==> config.mk <==
export PLATFORM = ihp-sg13g2
export DESIGN_NAME = term_ctrl
export DESIGN_NICKNAME = d
export VERILOG_FILES = /design/src/rtl/term_pkg.sv /design/src/rtl/term_ctrl.sv
export SDC_FILE = /design/constraint.sdc
export NUM_CORES = 1
export LEC_CHECK = 0
export BUFFER_PORTS_ARGS = -buffer_cell sg13g2_buf_1
export CAP_MARGIN = 10
export CORE_AREA = 18 18 174 177
export CTS_BUF_LIST = sg13g2_buf_4
export DETAILED_ROUTE_END_ITERATION = 7
export DIE_AREA = 0 0 192 195
export PLACE_DENSITY = 0.55
export SLEW_MARGIN = 40
export SYNTH_ARGS = -nofsm -noshare
export SYNTH_HDL_FRONTEND = slang
export SYNTH_SLANG_ARGS = --single-unit
export TNS_END_PERCENT = 100
==> constraint.sdc <==
create_clock -name clk100 -period 1.5 [get_ports clk100]
set_input_delay 0.225 -clock clk100 [delete_from_list [all_inputs] [get_ports clk100]]
set_output_delay 0.225 -clock clk100 [all_outputs]
set_load 0.005 [all_outputs]
==> src/rtl/term_pkg.sv <==
`default_nettype none
// ============================================================================
//  Module   : term_pkg
//  Purpose  : Shared types and constants for the terminal controller that
//             feeds vga_text_mode: FSM state encoding, control-code values,
//             blank-cell index, screen size and the display request record.
//  Ports    : none (package)
//  Revision : 1.0 - initial release
// ============================================================================
package term_pkg;

    // Controller states; explicit 4-bit encoding.
    typedef enum logic [3:0] {
        ST_INIT     = 4'd0,
        ST_IDLE     = 4'd1,
        ST_PUT      = 4'd2,
        ST_ADV      = 4'd3,
        ST_NEWLINE  = 4'd4,
        ST_SCROLL   = 4'd5,
        ST_CLR_ROW  = 4'd6,
        ST_CLR_ALL  = 4'd7,
        ST_WAIT     = 4'd8
    } state_t;

    // Control codes interpreted from the byte stream.
    localparam logic [7:0] CHAR_CR = 8'h0D;
    localparam logic [7:0] CHAR_LF = 8'h0A;
    localparam logic [7:0] CHAR_BS = 8'h08;
    localparam logic [7:0] CHAR_FF = 8'h0C;

    // Stored index of a blank cell: space (0x20) plus the display's +1 bias.
    localparam logic [7:0] BLANK_IDX    = 8'h21;
    localparam int         SCREEN_CELLS = 2000;

    // One display request: cell range [first, last), fill index, copy offset.
    typedef struct packed {
        logic [10:0] first;
        logic [10:0] last;
        logic [7:0]  data;
        logic [7:0]  offset;
    } wr_req_t;

    function automatic logic is_printable(input logic [7:0] b);
        return (b >= 8'h20) && (b <= 8'h7E);
    endfunction

endpackage
`default_nettype wire

==> src/rtl/term_ctrl.sv <==
`default_nettype none
// ============================================================================
//  Module   : term_ctrl
//  Purpose  : Byte-stream terminal front end for vga_text_mode. Tracks an
//             COLS x ROWS cursor, interprets CR/LF/BS/FF, and issues write,
//             scroll (copy) and clear (fill) requests on the wr_* interface.
//  Ports    : clk100      - system clock
//             rst         - synchronous reset, active-high
//             in_valid    - input byte valid
//             in_data     - input byte
//             in_ready    - byte accepted when in_valid & in_ready
//             wr_start    - one-cycle request pulse
//             wr_begin    - first cell address of the request
//             wr_end      - one past the last cell address
//             wr_data     - fill index (used when wr_offset == 0)
//             wr_offset   - copy source offset; 0 selects a fill
//             wr_complete - one-cycle pulse: current request finished
//             cursor_col  - current column
//             cursor_row  - current row
//             busy        - high whenever the controller is not idle
//  Revision : 1.0 - initial release
// ============================================================================
module term_ctrl
    import term_pkg::*;
#(
    parameter int         COLS      = 80,
    parameter int         ROWS      = 25,
    parameter int         INIT_WAIT = 8192,
    parameter logic [7:0] BLANK_IDX = term_pkg::BLANK_IDX
) (
    input  logic        clk100,
    input  logic        rst,
    input  logic        in_valid,
    input  logic [7:0]  in_data,
    output logic        in_ready,
    output logic        wr_start,
    output logic [10:0] wr_begin,
    output logic [10:0] wr_end,
    output logic [7:0]  wr_data,
    output logic [7:0]  wr_offset,
    input  logic        wr_complete,
    output logic [6:0]  cursor_col,
    output logic [4:0]  cursor_row,
    output logic        busy
);

    localparam int          c_cnt_w    = $clog2(INIT_WAIT + 1);
    localparam logic [10:0] c_cells    = 11'(COLS * ROWS);
    localparam logic [10:0] c_last_row = 11'((ROWS - 1) * COLS);
    localparam logic [6:0]  c_col_max  = 7'(COLS - 1);
    localparam logic [4:0]  c_row_max  = 5'(ROWS - 1);
    localparam logic [c_cnt_w-1:0] c_wait_last = c_cnt_w'(INIT_WAIT - 1);

    state_t             r_state;
    state_t             r_next;       // action taken once WAIT sees wr_complete
    logic [c_cnt_w-1:0] r_wait_cnt;
    logic [6:0]         r_col;
    logic [4:0]         r_row;
    logic               r_in_ready;
    logic               r_wr_start;
    wr_req_t            r_req;

    logic [10:0]        w_row_base;
    logic [10:0]        w_addr;
    logic               w_accept;
    wr_req_t            w_put_req;
    wr_req_t            w_scroll_req;
    wr_req_t            w_clr_row_req;
    wr_req_t            w_clr_all_req;

    // Row base address. For the standard 80-column screen this is the
    // shift-add form row*64 + row*16; other widths fall back to a constant
    // multiply.
    generate
        if (COLS == 80) begin : g_row_base_shift
            assign w_row_base = ({6'd0, r_row} << 6) + ({6'd0, r_row} << 4);
        end else begin : g_row_base_mult
            assign w_row_base = 11'(r_row * COLS);
        end
    endgenerate

    assign w_addr   = w_row_base + {4'd0, r_col};
    assign w_accept = in_valid & r_in_ready;

    // Request templates. The display subtracts 1 from the stored index, so a
    // character is written as byte + 1.
    assign w_put_req     = '{first: w_addr, last: w_addr + 11'd1,
                             data: in_data + 8'd1, offset: 8'd0};
    assign w_scroll_req  = '{first: 11'd0, last: c_last_row,
                             data: BLANK_IDX, offset: 8'(COLS)};
    assign w_clr_row_req = '{first: c_last_row, last: c_cells,
                             data: BLANK_IDX, offset: 8'd0};
    assign w_clr_all_req = '{first: 11'd0, last: c_cells,
                             data: BLANK_IDX, offset: 8'd0};

    // Request fields are loaded on the edge that enters a request state, so
    // wr_start and the fields are valid together in that state's only cycle.
    always_ff @(posedge clk100) begin
        if (rst) begin
            r_state    <= ST_INIT;
            r_next     <= ST_IDLE;
            r_wait_cnt <= '0;
            r_col      <= 7'd0;
            r_row      <= 5'd0;
            r_in_ready <= 1'b0;
            r_wr_start <= 1'b0;
            r_req      <= '0;
        end else begin
            r_wr_start <= 1'b0;
            case (r_state)
                // The display has no reset and may still be finishing a
                // request from before our reset, so complete pulses are
                // ignored until the full wait has elapsed.
                ST_INIT: begin
                    if (r_wait_cnt == c_wait_last) begin
                        r_state    <= ST_CLR_ALL;
                        r_req      <= w_clr_all_req;
                        r_wr_start <= 1'b1;
                    end else begin
                        r_wait_cnt <= r_wait_cnt + 1'b1;
                    end
                end

                ST_IDLE: begin
                    if (w_accept) begin
                        if (is_printable(in_data)) begin
                            r_state    <= ST_PUT;
                            r_req      <= w_put_req;
                            r_wr_start <= 1'b1;
                            r_in_ready <= 1'b0;
                        end else begin
                            case (in_data)
                                CHAR_CR: r_col <= 7'd0;
                                CHAR_LF: begin
                                    r_state    <= ST_NEWLINE;
                                    r_in_ready <= 1'b0;
                                end
                                CHAR_BS: begin
                                    if (r_col != 7'd0) r_col <= r_col - 7'd1;
                                end
                                CHAR_FF: begin
                                    r_state    <= ST_CLR_ALL;
                                    r_req      <= w_clr_all_req;
                                    r_wr_start <= 1'b1;
                                    r_in_ready <= 1'b0;
                                end
                                default: ;  // unsupported codes are dropped
                            endcase
                        end
                    end
                end

                ST_PUT: begin
                    r_state <= ST_WAIT;
                    r_next  <= ST_ADV;
                end

                ST_SCROLL: begin
                    r_state <= ST_WAIT;
                    r_next  <= ST_CLR_ROW;
                end

                ST_CLR_ROW: begin
                    r_state <= ST_WAIT;
                    r_next  <= ST_IDLE;
                end

                ST_CLR_ALL: begin
                    r_col   <= 7'd0;
                    r_row   <= 5'd0;
                    r_state <= ST_WAIT;
                    r_next  <= ST_IDLE;
                end

                ST_WAIT: begin
                    if (wr_complete) begin
                        r_state <= r_next;
                        // The bottom-row clear follows a scroll directly.
                        if (r_next == ST_CLR_ROW) begin
                            r_req      <= w_clr_row_req;
                            r_wr_start <= 1'b1;
                        end
                        if (r_next == ST_IDLE) r_in_ready <= 1'b1;
                    end
                end

                ST_ADV: begin
                    if (r_col < c_col_max) begin
                        r_col      <= r_col + 7'd1;
                        r_state    <= ST_IDLE;
                        r_in_ready <= 1'b1;
                    end else begin
                        r_col   <= 7'd0;
                        r_state <= ST_NEWLINE;
                    end
                end

                // At the bottom row the cursor stays put; the screen moves.
                ST_NEWLINE: begin
                    if (r_row < c_row_max) begin
                        r_row      <= r_row + 5'd1;
                        r_state    <= ST_IDLE;
                        r_in_ready <= 1'b1;
                    end else begin
                        r_state    <= ST_SCROLL;
                        r_req      <= w_scroll_req;
                        r_wr_start <= 1'b1;
                    end
                end

                // Unused encodings recover through the full start-up path.
                default: begin
                    r_state    <= ST_INIT;
                    r_wait_cnt <= '0;
                    r_in_ready <= 1'b0;
                end
            endcase
        end
    end

    assign in_ready   = r_in_ready;
    assign wr_start   = r_wr_start;
    assign wr_begin   = r_req.first;
    assign wr_end     = r_req.last;
    assign wr_data    = r_req.data;
    assign wr_offset  = r_req.offset;
    assign cursor_col = r_col;
    assign cursor_row = r_row;
    assign busy       = (r_state != ST_IDLE);

endmodule
`default_nettype wire

=== After elaboration in Yosys (flattened, before gate mapping) ===
Cells that the tools add are included.

* Memory bits (writable): 0
* Register bits: 74
* Bits in read-only memories: 0
* Output and inout bits: 53
* Word-level logic and storage cells: 118
* Memories: 0
* Latch bits: 0

* Mux-type cells: 43
* Reduce and logical (&&, ||, !) cells: 18
* Multiply operators: 0
* Shift-type cells: 0
* Div/mod/pow operators: 0
* Bitwise operators: 3
* Add/sub/neg operators: 8
* Eq/ne operators: 31
* $lt $le $gt $ge: 4

{| class="wikitable"
|+ Operators by type and width
! operator !! number
|-
| $mux W38 || 7
|-
| $pmux W38 S4 || 1
|-
| $eq A8 B4 Y1 const B || 4
|-
| $mux W7 || 4
|-
| $pmux W14 S2 || 1
|-
| $pmux W4 S6 || 1
|-
| $pmux W7 S3 || 1
|-
| $eq A4 B3 Y1 const B || 5
|-
| $ne A2 B2 Y1 const B || 10
|-
| $mux W4 || 4
|-
| $add A14 B1 Y14 const B || 1
|-
| $eq A14 B13 Y1 const B || 1
|-
| $mux W1 || 14
|-
| $mux W14 || 1
|-
| $pmux W7 S2 || 1
|-
| $reduce_and A7 Y1 || 2
|-
| $ne A3 B3 Y1 const B || 4
|-
| $pmux W4 S3 || 1
|-
| $add A11 B1 Y11 const B || 1
|-
| $add A11 B7 Y11 || 1
|-
| $add A11 B9 Y11 || 1
|-
| $pmux W5 S2 || 1
|-
| $add A8 B1 Y8 const B || 1
|-
| $eq A4 B1 Y1 const B || 2
|-
| other kinds (31) || 37
|}

=== Depth between registers and ports, before layout ===
Gate-level depths: netlist of run 1.

* Depth in word-level cells: 6
* Depth in mapped cells: 10
* Mapped depth without buffers: 8

=== Worst setup path after synthesis of run 1 ===
OpenSTA, ideal clock, no wires.

* Kind: reg2reg
* Start: register r_col[3], in the netlist cursor_col[3]
* End: register r_req (netlist bit wr_end[9])
* Path buffers: 2
* Cell stages (with the launch flop): 10
* Library setup time: 124 ps
* Clock period less this slack: 1391 ps
* Arrival: 1267 ps
* Path slack: 109 ps
* Cell sequence: dfrbpq_1 buf_8 and4_1 buf_8 and3_1 nand3_1 nor3_1 mux2_2 and4_1 nor3_2

* Longest elaborated chain between the ends: 5

{| class="wikitable"
|+ Ends and longest elaborated chain
! element !! line !! source
|-
| start, declared || term_ctrl.sv:57 || <nowiki>logic [6:0] r_col;</nowiki>
|-
| start signal, assigned || term_ctrl.sv:139 || <nowiki>if (r_col != 7'd0) r_col <= r_col - 7'd1;</nowiki>
|-
| start signal, assigned || term_ctrl.sv:189 || <nowiki>r_col <= r_col + 7'd1;</nowiki>
|-
| $add A11 B7 Y11 || term_ctrl.sv:82 || <nowiki>assign w_addr = w_row_base + {4'd0, r_col};</nowiki>
|-
| $add A11 B1 Y11 || term_ctrl.sv:87 || <nowiki>assign w_put_req = '{first: w_addr, last: w_addr + 11'd1,</nowiki>
|-
| $mux W38 || term_ctrl.sv:126 || <nowiki>if (is_printable(in_data)) begin</nowiki>
|-
| $mux W38 || term_ctrl.sv:125 || <nowiki>if (w_accept) begin</nowiki>
|-
| $pmux W38 S4 || term_ctrl.sv:110 || <nowiki>case (r_state)</nowiki>
|-
| end signal, assigned || term_ctrl.sv:117 || <nowiki>r_req <= w_clr_all_req;</nowiki>
|-
| end signal, assigned || term_ctrl.sv:128 || <nowiki>r_req <= w_put_req;</nowiki>
|-
| end signal, assigned || term_ctrl.sv:143 || <nowiki>r_req <= w_clr_all_req;</nowiki>
|-
| end, declared || term_ctrl.sv:61 || <nowiki>wr_req_t r_req;</nowiki>
|}

No other way between the ends. The select of a mux whose other input is x is not followed.
A chain may end at the register's enable or synchronous reset.

=== Final worst setup path of run 1 ===
* Start: register r_col[5], in the netlist cursor_col[5]
* End: register r_req (netlist bit wr_end[6])

Same word-level chain as after synthesis.

==> impl_metrics.sql, run 1 <==
INSERT INTO impl_metrics (metric_group, metric, value, unit) VALUES
('setup_path', 'setup.worst_path.start', 'cursor_col[5]$_SDFFE_PP0P_', ''),
('setup_path', 'cp_max_fo', '6', ''),
('floorplanning', 'die_h', '195', 'µm'),
('global_route', 'global_route_wire_length_before_repair', '30100', 'µm'),
('synthesis', 'ys_seq_elements', '65', ''),
('global_route', 'grt_max_degree', '17', ''),
('detailed_routing', 'vias', '4601', ''),
('status', 'violations_in_the_final_reports', 'fanout limit', ''),
('synthesis', 'synth_cell_type_count', '39', ''),
('setup_path', 'cp-end-kind', 'flop', ''),
('floorplanning', 'floorplan.initialDensity', '34.7', '%'),
('sta', 'max_freq', '706', 'MHz'),
('sta', 'report.final.slew_viol_count', '0', ''),
('finish', 'synthToLayoutAreaGrowth', '20.9', '%'),
('floorplanning', 'fp.coreArea', '24100', 'µm²'),
('setup_path', 'worst_setup_path_type', 'flop to flop', ''),
('finish', 'final_cell_mix', '159 x sg13g2_buf_1, 72 x sg13g2_a21oi_1, 65 x sg13g2_tiehi, 57 x sg13g2_dfrbpq_1, 53 x sg13g2_nor2_1', ''),
('floorplanning', 'tap_cells', '0', ''),
('sta', 'hold_violations', '0', ''),
('placement', 'globalplace.congestion', '0.491', ''),
('detailed_routing', 'dr.pass1.iters', '4', ''),
('pwr', 'power_density_over_the_cells', '506', 'nW/µm²'),
('synthesis', 'yosysWarningCount', '1', ''),
('cts', 'ctsRootBufferMaster', 'sg13g2_buf_4', ''),
('floorplanning', 'die_w', '192', 'µm'),
('setup_path', 'timing.critical_path.from_type', 'flop', ''),
('hold_path', 'worstHoldPathType', 'primary input to flop', ''),
('synthesis', 'yosys-top-cells-area', 'sg13g2_dfrbpq_1 38%, sg13g2_a21oi_1 7.9%, sg13g2_o21ai_1 5.4%', ''),
('pwr', 'report.power.total', '5.12', 'mW'),
('cts', 'clk-insertion-delay-late', '0.29', 'ns'),
('detailed_routing', 'maxUsedRoutingLayer', 'Metal4', ''),
('finish', 'design.final.nets', '809', ''),
('global_route', 'initial_antenna_violation_count', '0', ''),
('detailed_routing', 'metal2_wl', '10200', 'µm'),
('detailed_routing', 'drt-initial-drc-count', '285', ''),
('sta', 'max_slew_margin', '88.8', '%'),
('cts', 'clk_transition_reported_paths', '0.05', 'ns'),
('sta', 'post-route-worst-setup-slack', '0.0834', 'ns'),
('sta', 'fraction_of_the_cycle_the_final_worst_path_needs', '94.4', '%'),
('pwr', 'power.share.combinational', '32.2', '%'),
('status', 'run_status', 'finished, violations left', ''),
('global_route', 'groute.usage.overall', '6.89', '%'),
('global_route', 'vias_in_the_first_global_route', '4752', ''),
('pwr', 'p_leak', '897', 'nW'),
('finish', 'drive_gt1_share', '10.6', '%'),
('hold_path', 'hold_start', 'wr_complete', ''),
('floorplanning', 'fp-row-count', '41', ''),
('detailed_routing', 'final_antenna_net_count', '0', ''),
('pwr', 'power.net_switching', '1.55', 'mW'),
('placement', 'io_buffers', '57', ''),
('synthesis', 'mappedNetlistArea', '8350', 'µm²'),
('synthesis', 'synthesis.instances', '580', ''),
('sta', 'max_slew.worst_pin.slew', '0.281', 'ns'),
('detailed_routing', 'average_detailed_routed_wire_length_per_instance', '23.4', 'µm'),
('cts', 'cts_made_buffers', '17', ''),
('detailed_routing', 'metal3WireLength', '8320', 'µm'),
('sta', 'post-route-min-period', '1.42', 'ns'),
('sta', 'setup-violations-final', '0', ''),
('pwr', 'power.share.sequential', '50.2', '%'),
('detailed_routing', 'remaining_drc_errors', '0', ''),
('placement', 'place.detailed.hpwl', '15100', 'µm'),
('setup_path', 'worst-endpoint-arrival', '1.59', 'ns'),
('sta', 'max_fanout_violation_count', '1', ''),
('pwr', 'vdd.ir_drop.worst', '7220', 'µV'),
('placement', 'placed_area', '9560', 'µm²'),
('floorplanning', 'io_pins', '65', ''),
('finish', 'final_cell_area', '10100', 'µm²'),
('finish', 'num_antenna_cells', '0', ''),
('cts', 'tritoncts', 'built', ''),
('synthesis', 'yosys.area.top_type', 'sg13g2_dfrbpq_1', ''),
('detailed_routing', 'dr_wl_metal4', '456', 'µm');
[layer usage]
layer | track usage (%) | vias to the layer above
Metal1 | - | 2451
Metal2 | 17.1 | 2056
Metal3 | 11.0 | 94
Metal4 | 0.0581 | 0
Metal5 | 0 | -
[flip-flops by register name (all words and copies together) (netlist names), 3 cells and up]
name / cells
wr_data: 7
wr_begin: 11
wr_end: 11
r_wait_cnt: 14
r_next: 3
cursor_row: 5
r_state: 4
cursor_col: 7
[critical path: stages (launching register included)]
cell and delay (ns):
sg13g2_dfrbpq_2 0.20, sg13g2_buf_8 0.08, sg13g2_o21ai_1 0.13, sg13g2_nand3_1 0.11
sg13g2_a22oi_1 0.21, sg13g2_xor2_1 0.22, sg13g2_a21oi_1 0.10, sg13g2_nor4_1 0.14
sg13g2_a21oi_1 0.10
[Yosys cell counts (all sizes together)]
cell    count
a21o        9
a21oi      74
a221oi      8
a22oi       9
and2       16
and3        5
and4        8
buf        61
dfrbpq     65
inv        21
mux2        4
mux4        2
nand2      45
nand2b      7
nand3      31
nand3b      9
nand4       6
nor2       56
nor2b       8
nor3       27
nor4       13
o21ai      50
or2        10
or3         5
or4         3
tiehi       1
tielo       1
xnor2      17
xor2        9
[power by group through the flow]
stage / Clock, mW / Sequential (mW) / Combinational (mW)
finish: 0.901 / 2.57 / 1.65
CTS: 0.941 / 2.56 / 1.56
detailed placement: 0 / 2.59 / 1.55
global placement: 0 / 2.59 / 1.52
floorplan: 0 / 2.55 / 1.09
global route: 1.02 / 2.57 / 1.83
[cells by family (layout without fill, tap and decap cells)]
kind of cell | count (synthesis) | in the layout | synth area share, %
other | 2 | 72 | 0.174
and+or+nand+nor | 249 | 249 | 28.3
AOI/OAI and AO/OA | 150 | 150 | 17.5
muxes | 6 | 6 | 1.80
DFF | 65 | 65 | 38.1
xor gates and xnor gates | 26 | 26 | 4.52
buffers and inverters | 82 | 242 | 9.64
[through the flow]
stage                      TNS [ns]  hold slack, ns  utilization, %  instances
after floorplan                   0           0.265               -        650
after global placement    -0.000669           0.275            39.7        765
after detailed placement     -0.487           0.284            39.7        765
after CTS                         0           0.162            41.1        798
after global routing         -0.118           0.171            41.9        810
final                             0           0.184            41.9        810
[what timing repair did]
| item | CTS | global route |
|---|---|---|
| setup endpoints to repair | 10 | 44 |
| hold buffers | 0 | 0 |
| setup buffers | 1 | 12 |
| pin swaps | 1 | 9 |
| resized for setup | 1 | 25 |
[final cells by class]
| cell class | instances | area (µm²) |
|---|---|---|
| clock inverter | 15 | 81.6 |
| multi-input combinational | 431 | 4420 |
| timing repair buffer | 189 | 1520 |
| inverter | 21 | 114 |
| tie | 72 | 523 |
| fill | 1592 | 14000 |
| clock buffer | 17 | 247 |
| sequential | 65 | 3200 |
[final timing paths]
| check | endpoint | slack (ns) | cells after the start |
|---|---|---|---|
| setup / recovery | wr_end[6]$_SDFFE_PP0P_ | 0.08 | 8 |
| hold / removal | r_state[3]$_SDFFE_PP0P_ | 0.18 | 4 |
| setup reg to reg | wr_end[6]$_SDFFE_PP0P_ | 0.08 | 8 |
| hold reg to reg | r_wait_cnt[13]$_SDFFE_PP0P_ | 0.29 | 2 |
No activity file was read; power rests on OpenSTA's default activity.
==> run 2: changes to the inputs <==
- SETUP_SLACK_MARGIN: default -> 0.2
- SKIP_LAST_GASP: default -> 1
==> impl_metrics.sql, run 2 (synthesized netlist as in run 1, its figures left out) <==
INSERT INTO impl_metrics (metric_group, metric, value, unit) VALUES
('cts', 'htreeDepth', '4', ''),
('floorplanning', 'fp.coreArea', '24100', 'µm²'),
('finish', 'num_antenna_cells', '0', ''),
('pwr', 'power_density_over_the_cells', '494', 'nW/µm²'),
('setup_path', 'reg2reg_slack', '0.04', 'ns'),
('global_route', 'initial_antenna_violation_count', '0', ''),
('detailed_routing', 'vias', '4932', ''),
('cts', 'cts_sinks', '65', ''),
('floorplanning', 'die_h', '195', 'µm'),
('pwr', 'report.power.total', '5.60', 'mW'),
('global_route', 'overall_overflow_remaining_after_global_route', '0', ''),
('placement', 'dpl.cell_count', '754', ''),
('detailed_routing', 'average_detailed_routed_wire_length_per_instance', '23.2', 'µm'),
('setup_path', 'reg2reg_from', 'cursor_col[6]$_SDFFE_PP0P_', ''),
('setup_path', 'crit-reg2reg-capture', 'wr_end[10]$_SDFFE_PP0P_', ''),
('sta', 'report.final.slew_viol_count', '0', ''),
('sta', 'fraction_of_the_cycle_the_final_worst_path_needs', '97.4', '%'),
('pwr', 'p_leak', '850', 'nW'),
('cts', 'cts_made_buffers', '17', ''),
('setup_path', 'cp_max_fo', '4', ''),
('sta', 'max_fanout_violation_count', '1', ''),
('finish', 'multiInputGateArea', '4740', 'µm²'),
('cts', 'cts.hold.buffers_added', '0', ''),
('hold_path', 'worstHoldPathType', 'primary input to flop', ''),
('run', 'cap_violations', '0', ''),
('setup_path', 'crit_end', 'wr_end[10]$_SDFFE_PP0P_', ''),
('setup_path', 'cp-end-kind', 'flop', ''),
('floorplanning', 'fp-row-count', '41', ''),
('finish', 'drive_gt1_share', '22.7', '%'),
('floorplanning', 'die_w', '192', 'µm'),
('placement', 'place.detailed.hpwl', '14700', 'µm'),
('sta', 'setup-violations-final', '0', ''),
('finish', 'synthToLayoutAreaGrowth', '35.6', '%'),
('setup_path', 'setup.worst_path.start', 'cursor_col[6]$_SDFFE_PP0P_', ''),
('sta', 'timing.clock.skew', '0.0121', 'ns'),
('cts', 'clk_transition_reported_paths', '0.05', 'ns'),
('global_route', 'grt_max_degree', '17', ''),
('cts', 'max-clock-path-buffers', '2', ''),
('detailed_routing', 'dr.pass1.iters', '4', ''),
('setup_path', 'worst-endpoint-arrival', '1.62', 'ns'),
('detailed_routing', 'viasPerCell', '5.70', ''),
('sta', 'max_slew.worst_pin.slew', '0.236', 'ns'),
('finish', 'final-instance-count-excl-fill', '866', ''),
('sta', 'setup-tns-final', '0', 'ns'),
('finish', 'max_flop_register', 'r_wait_cnt', ''),
('floorplanning', 'tap_cells', '0', ''),
('sta', 'max_freq', '684', 'MHz'),
('pwr', 'vdd.ir_drop.worst', '37200', 'µV'),
('sta', 'max_slew_margin', '90.6', '%'),
('floorplanning', 'floorplan.initialDensity', '34.7', '%'),
('cts', 'clk-insertion-delay-late', '0.30', 'ns'),
('finish', 'layout_commonest_cell', 'sg13g2_buf_1', ''),
('cts', 'ctsRootBufferMaster', 'sg13g2_buf_4', ''),
('finish', 'largest_reg_flops', '14', ''),
('setup_path', 'worst_setup_path_type', 'flop to flop', ''),
('status', 'violations_in_the_final_reports', 'fanout limit', ''),
('cts', 'tritoncts', 'built', ''),
('status', 'run_status', 'finished, violations left', ''),
('setup_path', 'reg2reg_depth', '9', ''),
('finish', 'register_area', '3220', 'µm²'),
('setup_path', 'timing.critical_path.from_type', 'flop', ''),
('detailed_routing', 'final_antenna_net_count', '0', ''),
('detailed_routing', 'drt-initial-drc-count', '320', ''),
('floorplanning', 'io_pins', '65', ''),
('sta', 'hold_violations', '0', ''),
('detailed_routing', 'route.final.wire_length', '20100', 'µm'),
('finish', 'nFillCells', '1498', ''),
('floorplanning', 'design.die.area', '37400', 'µm²'),
('setup_path', 'worst-endpoint-required', '1.65', 'ns'),
('placement', 'io_buffers', '57', ''),
('finish', 'design.final.nets', '865', ''),
('detailed_routing', 'remaining_drc_errors', '0', ''),
('global_route', 'vias_in_the_first_global_route', '4755', ''),
('global_route', 'groute.usage.overall', '6.99', '%'),
('sta', 'setup_repair_after_global_routing_missed_its_margin', 'true', ''),
('placement', 'globalplace.congestion', '0.503', ''),
('sta', 'post-route-min-period', '1.46', 'ns'),
('finish', 'final_cell_mix', '182 x sg13g2_buf_1, 65 x sg13g2_tiehi, 51 x sg13g2_a21oi_1, 50 x sg13g2_o21ai_1, 47 x sg13g2_dfrbpq_1', ''),
('global_route', 'global_route_wire_length_before_repair', '30600', 'µm');
## run 2: worst min-delay path by stage
stage	depth (start not counted)	from	to	slack [ns]
after detailed placement	2	r_wait_cnt[13]$_SDFFE_PP0P_	r_wait_cnt[13]$_SDFFE_PP0P_	0.29
after global placement	2	wr_begin[4]$_SDFFE_PP0P_	wr_begin[4]$_SDFFE_PP0P_	0.29
after global routing	2	rst	cursor_row[0]$_SDFFE_PP0P_	0.20
after CTS	2	rst	cursor_row[0]$_SDFFE_PP0P_	0.19
after floorplan	2	r_wait_cnt[13]$_SDFFE_PP0P_	r_wait_cnt[13]$_SDFFE_PP0P_	0.26
final	2	rst	cursor_row[0]$_SDFFE_PP0P_	0.21
## run 2: worst max-delay path, cell delays in order, from the launching register on
cell             delay [ns]
sg13g2_dfrbpq_2        0.21
sg13g2_xnor2_1         0.15
sg13g2_buf_2           0.13
sg13g2_nor3_2          0.04
sg13g2_buf_2           0.07
sg13g2_o21ai_1         0.09
sg13g2_nand3_1         0.15
sg13g2_mux2_2          0.22
sg13g2_and4_1          0.11
sg13g2_nor4_2          0.14
## run 2: report_power, final
group          internal, mW  total [mW]  switching [mW]
registers              2.50        2.59          0.0941
clock network         0.442       0.923           0.479
logic                 0.927        2.08            1.16
total                  3.87        5.60            1.73
## run 2: per-stage QoR
step	util [%]	hold slack [ns]	worst slack (ns)	instance area, µm²
floorplan	-	0.265	0.137	8930
global placement	39.2	0.285	-0.0137	9450
detailed placement	39.2	0.286	-0.0241	9450
CTS	44.2	0.190	0.112	10600
global route	47.0	0.198	-0.0771	11300
finish	47.0	0.208	0.0387	11300
## run 2: metal layers
layer / vias up / wire length, µm / global-route usage, %
Metal3: 166 / 7750 / 9.89
Metal1: 2552 / - / -
Metal2: 2214 / 11300 / 18.5
Metal5: - / 0 / 0
Metal4: 0 / 1050 / 0.442
## run 2: cell type report
class	count	area share, %
repair buffers	245	21.2
tie cells	72	4.61
clock inverters	15	0.721
multi-input cells	431	41.8
inverters	21	1.04
flip-flops and latches	65	28.4
clock buffers	17	2.18
## run 2: timing repair
action	in CTS	in global routing
setup buffers	52	28
hold endpoints to repair	0	0
endpoints found under the setup margin	57	60
gates resized for setup	93	78
pin swaps	44	66
==> run 3: changes to the inputs <==
- GPL_ROUTABILITY_DRIVEN: default -> 0
- PLACE_DENSITY: 0.55 -> default
- PLACE_DENSITY_LB_ADDON: default -> 0.12
==> impl_metrics.sql, run 3 (synthesized netlist as in run 1, its figures left out) <==
INSERT INTO impl_metrics (metric_group, metric, value, unit) VALUES
('status', 'run_status', 'finished, violations left', ''),
('status', 'violations_in_the_final_reports', 'fanout limit', ''),
('floorplanning', 'die_w', '192', 'µm'),
('pwr', 'report.power.total', '5.87', 'mW'),
('detailed_routing', 'metal3WireLength', '8130', 'µm'),
('placement', 'place.detailed.hpwl', '15300', 'µm'),
('pwr', 'p_int', '4.08', 'mW'),
('placement', 'io_buffers', '57', ''),
('finish', 'synthToLayoutAreaGrowth', '35.7', '%'),
('setup_path', 'crit_path_cell_trace', 'or4_1, nor3_2, buf_1, buf_1, buf_1, buf_1, buf_1, buf_1, buf_1, buf_1, buf_1, o21ai_1, nor2_1', ''),
('detailed_routing', 'average_detailed_routed_wire_length_per_instance', '22.8', 'µm'),
('setup_path', 'worst_setup_path_type', 'flop to flop', ''),
('pwr', 'p_leak', '840', 'nW'),
('setup_path', 'worst-path-buf-inv', '9', ''),
('sta', 'max_fanout_violation_count', '1', ''),
('floorplanning', 'fp.coreArea', '24100', 'µm²'),
('sta', 'setup-violations-final', '0', ''),
('detailed_routing', 'route.final.wire_length', '20400', 'µm'),
('cts', 'clk-insertion-delay-late', '0.30', 'ns'),
('detailed_routing', 'remaining_drc_errors', '0', ''),
('cts', 'cts_sinks', '65', ''),
('finish', 'num_antenna_cells', '0', ''),
('sta', 'max_slew.worst_pin.slew', '0.292', 'ns'),
('pwr', 'netSwitchingFraction', '30.5', '%'),
('sta', 'fraction_of_the_cycle_the_final_worst_path_needs', '94.7', '%'),
('sta', 'post-route-min-period', '1.42', 'ns'),
('floorplanning', 'die_h', '195', 'µm'),
('detailed_routing', 'dr_wl_metal4', '968', 'µm'),
('pwr', 'power.share.sequential', '43.7', '%'),
('global_route', 'initial_antenna_violation_count', '0', ''),
('finish', 'max_flop_register', 'r_wait_cnt', ''),
('cts', 'cts.hold.buffers_added', '0', ''),
('sta', 'max_freq', '704', 'MHz'),
('global_route', 'overall_overflow_remaining_after_global_route', '0', ''),
('setup_path', 'crit_path_max_incr_delay', '0.25', 'ns'),
('pwr', 'power_density_over_the_cells', '518', 'nW/µm²'),
('cts', 'max-clock-path-buffers', '2', ''),
('pwr', 'share_of_total_power_in_the_clock_network', '15.7', '%'),
('hold_path', 'worstHoldPathType', 'primary input to flop', ''),
('detailed_routing', 'final_antenna_net_count', '0', ''),
('finish', 'drive_gt1_share', '18.3', '%'),
('detailed_routing', 'vias', '4980', ''),
('cts', 'htreeDepth', '4', ''),
('cts', 'tritoncts', 'built', ''),
('detailed_routing', 'dr.pass1.iters', '4', ''),
('setup_path', 'critPathTopFamily', 'buffers and inverters', ''),
('detailed_routing', 'drt-initial-drc-count', '324', ''),
('global_route', 'vias_in_the_first_global_route', '4897', ''),
('finish', 'layout_commonest_cell', 'sg13g2_buf_1', ''),
('run', 'cap_violations', '0', ''),
('setup_path', 'worst-endpoint-arrival', '1.60', 'ns'),
('floorplanning', 'design.die.area', '37400', 'µm²'),
('sta', 'hold_violations', '0', ''),
('sta', 'setup-tns-final', '0', 'ns'),
('sta', 'timing.clock.skew', '0.00718', 'ns'),
('detailed_routing', 'viasPerCell', '5.56', ''),
('floorplanning', 'io_pins', '65', ''),
('pwr', 'power.net_switching', '1.79', 'mW'),
('cts', 'cts_made_buffers', '17', ''),
('setup_path', 'cp-end-kind', 'flop', ''),
('floorplanning', 'floorplan.initialDensity', '34.7', '%'),
('global_route', 'grt_max_degree', '17', ''),
('finish', 'design.final.nets', '895', ''),
('global_route', 'global_route_wire_length_before_repair', '31800', 'µm'),
('pwr', 'vdd.ir_drop.worst', '13200', 'µV'),
('sta', 'setup_repair_after_global_routing_missed_its_margin', 'true', ''),
('cts', 'clk_transition_reported_paths', '0.05', 'ns'),
('setup_path', 'reg2reg_slack', '0.08', 'ns'),
('setup_path', 'most_common_cell_type_on_the_critical_path', 'sg13g2_buf_1', ''),
('finish', 'largest_reg_flops', '14', ''),
('setup_path', 'worst-endpoint-required', '1.68', 'ns'),
('sta', 'max_slew_margin', '88.4', '%'),
('setup_path', 'cp_max_fo', '5', ''),
('cts', 'ctsRootBufferMaster', 'sg13g2_buf_4', ''),
('finish', 'final_cell_mix', '218 x sg13g2_buf_1, 65 x sg13g2_tiehi, 59 x sg13g2_a21oi_1, 51 x sg13g2_dfrbpq_1, 50 x sg13g2_o21ai_1', ''),
('floorplanning', 'tap_cells', '0', ''),
('floorplanning', 'fp-row-count', '41', ''),
('setup_path', 'timing.critical_path.from_type', 'flop', ''),
('detailed_routing', 'metal2_wl', '11300', 'µm'),
('setup_path', 'cp_slowest_cell', 'sg13g2_or4_1', ''),
('sta', 'report.final.slew_viol_count', '0', ''),
('pwr', 'power.share.combinational', '40.6', '%'),
('global_route', 'groute.usage.overall', '7.32', '%');
-- run 3: area by class of cell --
type / count / area, µm²
Clock buffer: 17 / 247
Clock inverter: 15 / 81.6
Fill cell: 1535 / 12800
Inverter: 21 / 116
Multi-Input combinational cell: 431 / 4640
Sequential cell: 65 / 3210
Tie cell: 72 / 523
Timing Repair Buffer: 275 / 2510
-- run 3: path summary, 6_finish.rpt --
path	startpoint	endpoint	cells past startpoint
setup / recovery	r_state[0]$_SDFFE_PP0P_	r_wait_cnt[6]$_SDFFE_PP0P_	13
hold / removal	wr_complete	r_state[3]$_SDFFE_PP0P_	4
setup reg to reg	r_state[0]$_SDFFE_PP0P_	r_wait_cnt[6]$_SDFFE_PP0P_	13
hold reg to reg	wr_end[0]$_SDFFE_PP0P_	wr_end[0]$_SDFFE_PP0P_	2
-- run 3: through the flow --
step / util (%) / instance area, µm² / hold slack, ns / instances / setup WS, ns
6_report: 47.0 / 11300 / 0.200 / 896 / 0.0799
5_1_grt: 47.0 / 11300 / 0.193 / 896 / -0.0221
4_1_cts: 44.7 / 10800 / 0.185 / 873 / 0.107
3_5_place_dp: 39.7 / 9560 / 0.289 / 770 / -0.0928
3_3_place_gp: 39.7 / 9560 / 0.284 / 770 / -0.0429
2_1_floorplan: - / 8930 / 0.265 / 650 / 0.137
-- run 3: power by group through the flow --
stage | clock, mW | sequential [mW] | combinational, mW
finish | 0.923 | 2.57 | 2.38
global route | 1.04 | 2.57 | 2.60
CTS | 0.960 | 2.56 | 1.91
detailed placement | 0 | 2.58 | 1.57
global placement | 0 | 2.59 | 1.55
floorplan | 0 | 2.55 | 1.10
-- run 3: repair_timing --
item                       in CTS  in global routing
setup endpoints to repair      56                 60
setup buffers                  71                 23
pin swaps                      56                 47
gates resized for setup        80                 47
-- run 3: metal layers --
metal	vias up	GRT usage, %	part of all wire [%]
Metal2	2237	19.1	55
Metal3	123	10.5	40
Metal5	-	0	0
Metal4	0	0.593	4.7
Metal1	2620	-	-
-- run 3: worst register-to-register path, stage by stage, from the launching register on --
cell and delay [ns]:
sg13g2_dfrbpq_2 0.21, sg13g2_or4_1 0.25, sg13g2_nor3_2 0.12, sg13g2_buf_1 0.10
sg13g2_buf_1 0.06, sg13g2_buf_1 0.06, sg13g2_buf_1 0.06, sg13g2_buf_1 0.06
sg13g2_buf_1 0.06, sg13g2_buf_1 0.06, sg13g2_buf_1 0.06, sg13g2_buf_1 0.06
sg13g2_o21ai_1 0.05, sg13g2_nor2_1 0.07
